--- config.mk ---
export PLATFORM = asap7
export DESIGN_NAME = traffic_light_monitor
export DESIGN_NICKNAME = d
export VERILOG_FILES = /design/src/rtl/traffic_light_monitor.sv
export SDC_FILE = /design/constraint.sdc
export NUM_CORES = 1
export LEC_CHECK = 0
export ABC_AREA = 1
export BUFFER_PORTS_ARGS = -buffer_cell BUFx2_ASAP7_75t_R
export CORE_MARGIN = 1
export CORE_UTILIZATION = 42
export CORNER = BC
export CTS_BUF_LIST = BUFx8_ASAP7_75t_R BUFx16f_ASAP7_75t_R
export CTS_CLUSTER_SIZE = 24
export DETAILED_ROUTE_END_ITERATION = 10
export GPL_TIMING_DRIVEN = 0
export PLACE_DENSITY = 0.68
export SLEW_MARGIN = 10
export SYNTH_ARGS = -nofsm -noshare
export SYNTH_HDL_FRONTEND = slang
export SYNTH_SLANG_ARGS = --single-unit
--- constraint.sdc ---
# times in ps, capacitances in fF
create_clock -name clk -period 255 [get_ports clk]
set_input_delay 12.75 -clock clk [delete_from_list [all_inputs] [get_ports clk]]
set_output_delay 12.75 -clock clk [all_outputs]
set_load 1 [all_outputs]
--- src/rtl/traffic_light_monitor.sv ---
// -----------------------------------------------------------------------------
// traffic_light_monitor
//
// Passive safety checker for a two-signal traffic light controller. Each clock
// it decodes both one-hot light codes, tracks each signal's state and dwell
// time, and flags illegal codes, conflicting right-of-way, illegal sequencing,
// bad dwell times and stuck states. It never drives the light buses.
//
// Parameters:
//   GREEN_MIN    minimum consecutive GREEN samples before GREEN may be left
//   YELLOW_TIME  exact number of consecutive YELLOW samples required
//   MAX_DWELL    dwell count at which a state is reported stuck
//
// Ports:
//   clk             system clock, rising-edge sampling
//   rst             asynchronous active-high reset
//   signal1_light   light code of signal 1 (001 GREEN, 010 YELLOW, 100 RED)
//   signal2_light   light code of signal 2, same encoding
//   monitor_valid   both signals have had a legal baseline sample since reset
//   err_encoding    pulse: illegal code sampled on either signal
//   err_conflict    pulse: both codes legal and neither is RED
//   err_transition  pulse: illegal state change on either signal
//   err_dwell       pulse: GREEN left early or YELLOW not exactly YELLOW_TIME
//   err_stuck       pulse: a state's dwell reached MAX_DWELL
//   err_sticky      OR of all pulses, held until reset
//   first_err_code  first error since reset (0 none, 1..5 as the pulses above)
//   phase_count     count of signal 1 legal RED->GREEN transitions (wraps)
// -----------------------------------------------------------------------------
module traffic_light_monitor #(
    parameter int GREEN_MIN   = 3,
    parameter int YELLOW_TIME = 2,
    parameter int MAX_DWELL   = 64
) (
    input  logic        clk,
    input  logic        rst,
    input  logic [2:0]  signal1_light,
    input  logic [2:0]  signal2_light,
    output logic        monitor_valid,
    output logic        err_encoding,
    output logic        err_conflict,
    output logic        err_transition,
    output logic        err_dwell,
    output logic        err_stuck,
    output logic        err_sticky,
    output logic [2:0]  first_err_code,
    output logic [15:0] phase_count
);

    localparam int DW = $clog2(MAX_DWELL + 1);

    typedef enum logic [1:0] {
        ST_INVALID,
        ST_GREEN,
        ST_YELLOW,
        ST_RED
    } light_state_t;

    typedef logic [DW-1:0] dwell_t;

    localparam dwell_t GREEN_MIN_D   = DW'(GREEN_MIN);
    localparam dwell_t YELLOW_TIME_D = DW'(YELLOW_TIME);
    localparam dwell_t MAX_DWELL_D   = DW'(MAX_DWELL);
    localparam dwell_t DWELL_ONE     = DW'(1);

    // Result of one tracker update: next state/dwell plus the violations it saw.
    typedef struct packed {
        light_state_t state;
        dwell_t       dwell;
        logic         legal;
        logic         is_red;
        logic         enc;
        logic         trans;
        logic         dwl;
        logic         stuck;
    } track_t;

    function automatic track_t track_step(input logic [2:0]   code,
                                          input light_state_t cur,
                                          input dwell_t       dwell);
        track_t       r;
        light_state_t sampled;
        dwell_t       dwell_inc;
        r         = '0;
        r.state   = cur;
        r.dwell   = dwell;
        dwell_inc = dwell + DWELL_ONE;
        case (code)
            3'b001:  sampled = ST_GREEN;
            3'b010:  sampled = ST_YELLOW;
            3'b100:  sampled = ST_RED;
            default: sampled = ST_INVALID;
        endcase
        r.legal  = (sampled != ST_INVALID);
        r.is_red = (sampled == ST_RED);

        if (!r.legal) begin
            r.enc   = 1'b1;
            r.state = ST_INVALID;
            r.dwell = '0;
        end else if (cur == ST_INVALID) begin
            // First legal sample after reset or an encoding error: baseline only.
            r.state = sampled;
            r.dwell = DWELL_ONE;
        end else if (sampled == cur) begin
            // Saturate so the stuck pulse fires once per state visit.
            if (dwell != MAX_DWELL_D) begin
                r.dwell = dwell_inc;
                r.stuck = (dwell_inc == MAX_DWELL_D);
            end
        end else begin
            if ((cur == ST_GREEN  && sampled == ST_YELLOW) ||
                (cur == ST_YELLOW && sampled == ST_RED)    ||
                (cur == ST_RED    && sampled == ST_GREEN)) begin
                r.dwl = (cur == ST_GREEN  && dwell <  GREEN_MIN_D) ||
                        (cur == ST_YELLOW && dwell != YELLOW_TIME_D);
            end else begin
                r.trans = 1'b1;
            end
            r.state = sampled;
            r.dwell = DWELL_ONE;
        end
        return r;
    endfunction

    light_state_t s1_state, s2_state;
    dwell_t       s1_dwell, s2_dwell;

    track_t     t1, t2;
    logic       conflict_now;
    logic       r2g_now;
    logic [4:0] err_now;
    logic [2:0] code_now;

    // NOTE: every variable assigned here gets a value on every path, so no
    // latch is inferred; track_step defaults its whole result up front.
    always_comb begin
        t1           = track_step(signal1_light, s1_state, s1_dwell);
        t2           = track_step(signal2_light, s2_state, s2_dwell);
        conflict_now = t1.legal && t2.legal && !t1.is_red && !t2.is_red;
        r2g_now      = (s1_state == ST_RED) && (signal1_light == 3'b001);
        err_now      = {t1.stuck | t2.stuck, t1.dwl | t2.dwl,
                        t1.trans | t2.trans, conflict_now, t1.enc | t2.enc};
        // Lowest error code wins when several fire on the same edge.
        code_now = 3'd0;
        for (int i = 4; i >= 0; i--) begin
            if (err_now[i]) begin
                code_now = 3'(i + 1);
            end
        end
    end

    // NOTE: sequential state uses non-blocking assignments so every register
    // samples the pre-edge values regardless of statement order.
    always_ff @(posedge clk or posedge rst) begin
        if (rst) begin
            s1_state       <= ST_INVALID;
            s2_state       <= ST_INVALID;
            s1_dwell       <= '0;
            s2_dwell       <= '0;
            monitor_valid  <= 1'b0;
            err_encoding   <= 1'b0;
            err_conflict   <= 1'b0;
            err_transition <= 1'b0;
            err_dwell      <= 1'b0;
            err_stuck      <= 1'b0;
            err_sticky     <= 1'b0;
            first_err_code <= 3'd0;
            phase_count    <= 16'd0;
        end else begin
            s1_state       <= t1.state;
            s2_state       <= t2.state;
            s1_dwell       <= t1.dwell;
            s2_dwell       <= t2.dwell;
            err_encoding   <= err_now[0];
            err_conflict   <= err_now[1];
            err_transition <= err_now[2];
            err_dwell      <= err_now[3];
            err_stuck      <= err_now[4];
            if (t1.state != ST_INVALID && t2.state != ST_INVALID) begin
                monitor_valid <= 1'b1;
            end
            if (|err_now) begin
                err_sticky <= 1'b1;
                if (!err_sticky) begin
                    first_err_code <= code_now;
                end
            end
            if (r2g_now) begin
                phase_count <= phase_count + 16'd1;
            end
        end
    end

endmodule

==> results.md <==
- The flow ran to the end, and the final reports show no timing, DRC or antenna violations.
- The placeable core area is 100.9 sq um.
- The maximum fanout along the worst path is 5.
- The total overflow left after global routing is 0.
- CTS built an H-tree with a depth of 2.
- After legalization and detailed placement, the total HPWL measured 542.7 microns.
- The total routing resource utilization after global routing is 0.05787.
- The startpoint identified for the worst register-to-register timing path is s1_state[0]$_DFF_PP0_.
- The clock passes through at most 2 buffers.
- The design draws 566.2 uW.
- The simple-gate share of the synthesized area is 0.3452.
- The count of cells along the worst register-to-register path is 11.
- STA puts the critical path data required time at 279 ps.
- The starting density of the core is 0.4279.
- The final layout contains 414 nets.
- For this block, the routed nets add up to 667 microns of wire.
- For this run, the number of Yosys warnings is 1.
- The leakage power figure is 26.32 nW.
- The highest clock rate is 4.246 GHz.
- The peak supply drop is 3930 uV.
- The floorplan has 37 rows.
- In this run the tool buffered the top-level ports with 27 buffer cells.
- The share of post-route cells with drive strength above 1 is 0.2457.
- The M3 capacity usage during global routing is 0.1237.
- The post-synthesis compound-gate area fraction is 0.1114.
- The capturing point of the worst reg2reg path is first_err_code[0]$_DFFE_PP0P_.
- After detailed routing, the average wire length per cell comes to 1.387 microns.
- The CTS tree is built.
- The final-report max-slew violation count is 0.
- The data arrival time at the worst-slack endpoint is 260 ps.
- The area added between synthesis and finish is 18.44%.
- The first detailed-routing pass took 3 iterations.
- Setup violations remaining at the end of the flow were counted as 0.
- In this run, CTS created clock tree buffers numbering 5.
- The worst relative slew slack is 0.7597.
- The weighted congestion at the end of routability-driven global placement is 0.5781.
- Across the run, the number of max-cap violations was 0.
- Final hold analysis gives a worst-case slack of 0.8441 ps.
- Synthesis handed over a netlist of 322 instances.
- The post-synth design cell area is 43.17 sq um.
- The tree is rooted in a BUFx8_ASAP7_75t_R.
- The pin slew with the least headroom to its limit is 76.90 ps.
- The final setup TNS is 0 ps.
- The die is 12.14 microns tall.
- The final period utilization is 0.9236.
- The clock sink count is 44.
- Across all layers, the routed design uses 2,708 vias.
- During I/O placement, the number of pins put on the boundary was 34.
- The die covers 147.3 sq um.
- The average instance in the mapped netlist occupies 0.1341 sq um.
- The global-route M2 utilization is 0.1293.
- Power spread over the standard cell area amounts to 11,070 nW/um^2.
- The combinational family with the most area after synthesis is simple AND/OR/NAND/NOR gates.
- The worst min-delay path class is in2async.
- Of the total synthesized cell area, the portion taken by full adders, half adders and majority gates is 0.
- The horizontal die dimension is 12.14 microns.
- Once layout is complete, the utilization of the core stands at 0.5069.
- The post-synthesis xor/xnor area fraction is 0.05978.
- The count of routing violations after the opening detailed-route iteration is 29.
- The routed design could run at a clock period as short as 235.5 ps.
- The kind of capture point of the worst setup path is a flip-flop.
- The number of antenna diodes in the final layout is 0.
- The fraction of the yosys area taken by sequential cells is 0.3864.
- The reg2reg setup slack is 19 ps.
- The startpoint kind of the worst setup timing path is a flip-flop.
- Setup repair after global routing left no endpoint under its margin.
- The flip-flop and latch count after synthesis is 44.
- The count of distinct cell types in the synthesized netlist is 34.
- The clock transition at the registers of the reported paths is 15 ps.
- The via count of the first global-routing pass was 2,639.
- The number of fill cells in the layout is 522.
- Entering global routing, the biggest net connects 45 pins.
- The global-route M4 utilization is 0.01801.
- The number of hold violations in the final report was 0.
- The clock latency reported for the late side of the worst-skew pair is 37 ps.
- Using the TritonRoute via totals, the vias-per-cell ratio works out to 5.630.
- The type of the worst setup path is reg2reg.
- Clock skew on the completed layout was measured at 2.072 ps.
- The remaining antenna violation count is 0.
- The DRC violation count after routing is 0.
- The busiest layer in global routing is M2.
- The first global-routing pass estimated 1.142 mm of wire.
## report_power, final
part | total, mW | switching, mW | internal, mW
logic | 0.153 | 0.0892 | 0.0642
clock network | 0.196 | 0.0985 | 0.0971
registers | 0.217 | 0.0172 | 0.200
## metal layers
| layer | vias to the layer above | wire length, microns |
|---|---|---|
| M1 | 1117 | - |
| M7 | - | 0 |
| M5 | 0 | 10 |
| M4 | 18 | 49 |
| M3 | 95 | 342 |
| M6 | 0 | 0 |
| M2 | 1478 | 265 |
## kinds of logic after synthesis
family,count (synthesis)
AND/OR/NAND/NOR,140
buffers and inverters,79
flip-flops,44
AO/OA/AOI/OAI,42
XOR/XNOR,16
other,1
## worst max path at each step
stage / startpoint / endpoint / slack [ps]
floorplan: s1_state[0]$_DFF_PP0_ / first_err_code[0]$_DFFE_PP0P_ / 35
global route: s1_state[1]$_DFF_PP0_ / first_err_code[0]$_DFFE_PP0P_ / 7
CTS: s1_state[1]$_DFF_PP0_ / first_err_code[0]$_DFFE_PP0P_ / 18
finish: s1_state[0]$_DFF_PP0_ / first_err_code[0]$_DFFE_PP0P_ / 19
global placement: s1_state[1]$_DFF_PP0_ / first_err_code[0]$_DFFE_PP0P_ / 22
detailed placement: s1_state[1]$_DFF_PP0_ / first_err_code[0]$_DFFE_PP0P_ / 20
## worst max-delay path, cell delays in order, from the launching register on
cell	delay, ps
DFFASRHQNx1_ASAP7_75t_R	58
INVx1_ASAP7_75t_R	21
NOR2x1_ASAP7_75t_R	20
NAND3x1_ASAP7_75t_R	20
NAND3x1_ASAP7_75t_R	12
NOR2x1_ASAP7_75t_R	18
NAND2x2_ASAP7_75t_R	14
NAND3x2_ASAP7_75t_R	17
INVx2_ASAP7_75t_R	7
AOI21x1_ASAP7_75t_R	15
NAND2x2_ASAP7_75t_R	10
NAND2x2_ASAP7_75t_R	7
## stage by stage
step	area, sq um	cells	setup slack [ps]
floorplan	45.05	365	34.66
global placement	49.18	466	22.20
detailed placement	49.18	466	20.37
CTS	50.62	478	17.96
global route	51.13	481	7.172
finish	51.13	481	19.48
## flip-flops by register name, summed over array words and instances (netlist names)
| register | cells |
|---|---|
| s2_dwell | 7 |
| err_sticky | 1 |
| monitor_valid | 1 |
| err_conflict | 1 |
| err_dwell | 1 |
| phase_count | 16 |
| s1_dwell | 7 |
| err_stuck | 1 |
| s1_state | 2 |
| first_err_code | 3 |
| s2_state | 2 |
| err_transition | 1 |
| err_encoding | 1 |
## Yosys cell counts
master | number | area share
OR5x1_ASAP7_75t_R | 1 | 0.0027
AOI22x1_ASAP7_75t_R | 3 | 0.010
TIEHIx1_ASAP7_75t_R | 1 | 0.0010
NAND2x1_ASAP7_75t_R | 36 | 0.073
INVx2_ASAP7_75t_R | 7 | 0.0095
OAI22x1_ASAP7_75t_R | 1 | 0.0034
BUFx4f_ASAP7_75t_R | 2 | 0.0054
NOR2x1_ASAP7_75t_R | 36 | 0.073
DFFASRHQNx1_ASAP7_75t_R | 44 | 0.39
INVx3_ASAP7_75t_R | 1 | 0.0017
OA211x2_ASAP7_75t_R | 2 | 0.0054
XOR2x1_ASAP7_75t_R | 1 | 0.0041
AND3x1_ASAP7_75t_R | 19 | 0.039
BUFx3_ASAP7_75t_R | 1 | 0.0020
AO21x1_ASAP7_75t_R | 5 | 0.010
AOI211x1_ASAP7_75t_R | 1 | 0.0041
NAND3x2_ASAP7_75t_R | 1 | 0.0068
INVx4_ASAP7_75t_R | 1 | 0.0020
AO21x2_ASAP7_75t_R | 1 | 0.0024
XOR2x2_ASAP7_75t_R | 15 | 0.056
BUFx2_ASAP7_75t_R | 1 | 0.0017
INVx1_ASAP7_75t_R | 63 | 0.064
OAI21x1_ASAP7_75t_R | 11 | 0.030
AOI21x1_ASAP7_75t_R | 11 | 0.030
OR4x1_ASAP7_75t_R | 3 | 0.0071
AND2x2_ASAP7_75t_R | 5 | 0.010
NAND2x2_ASAP7_75t_R | 8 | 0.027
BUFx6f_ASAP7_75t_R | 3 | 0.010
NAND3x1_ASAP7_75t_R | 15 | 0.056
NOR3x1_ASAP7_75t_R | 8 | 0.030
AND4x1_ASAP7_75t_R | 4 | 0.0095
NOR2x2_ASAP7_75t_R | 3 | 0.010
OR3x1_ASAP7_75t_R | 1 | 0.0020
OA21x2_ASAP7_75t_R | 7 | 0.017
## cell usage in the layout, fill, tap and decap left out, drive strengths merged, types with 4 or more instances in the layout
cell type  instances
BUF               46
INV               75
DFFASRHQN         44
AND2               5
XOR2              16
NAND2             44
OA21               7
NAND3             16
TIEHI             44
OAI21             11
AND3              19
NOR2              39
AOI21             11
AND4               4
AO21               6
NOR3               8
## cell type report
type	instances	area (sq um)	share of cell area
clock inverters	3	0.2770	0.005418
well taps	74	2.158	0.04220
inverters	72	3.324	0.06501
clock buffers	5	0.8748	0.01711
repair buffers	34	2.770	0.05418
flip-flops and latches	44	16.68	0.3262
tie cells	44	1.925	0.03764
plain buffers	7	0.8311	0.01625
multi-input cells	198	22.29	0.4360
## repair_timing
| action | in CTS | in global routing |
|---|---|---|
| hold endpoints to repair | 2 | 10 |
| resized for setup | 0 | 0 |
| setup buffers | 0 | 0 |
| hold buffers | 4 | 1 |
Note: power is estimated with default switching activity, not from simulation.
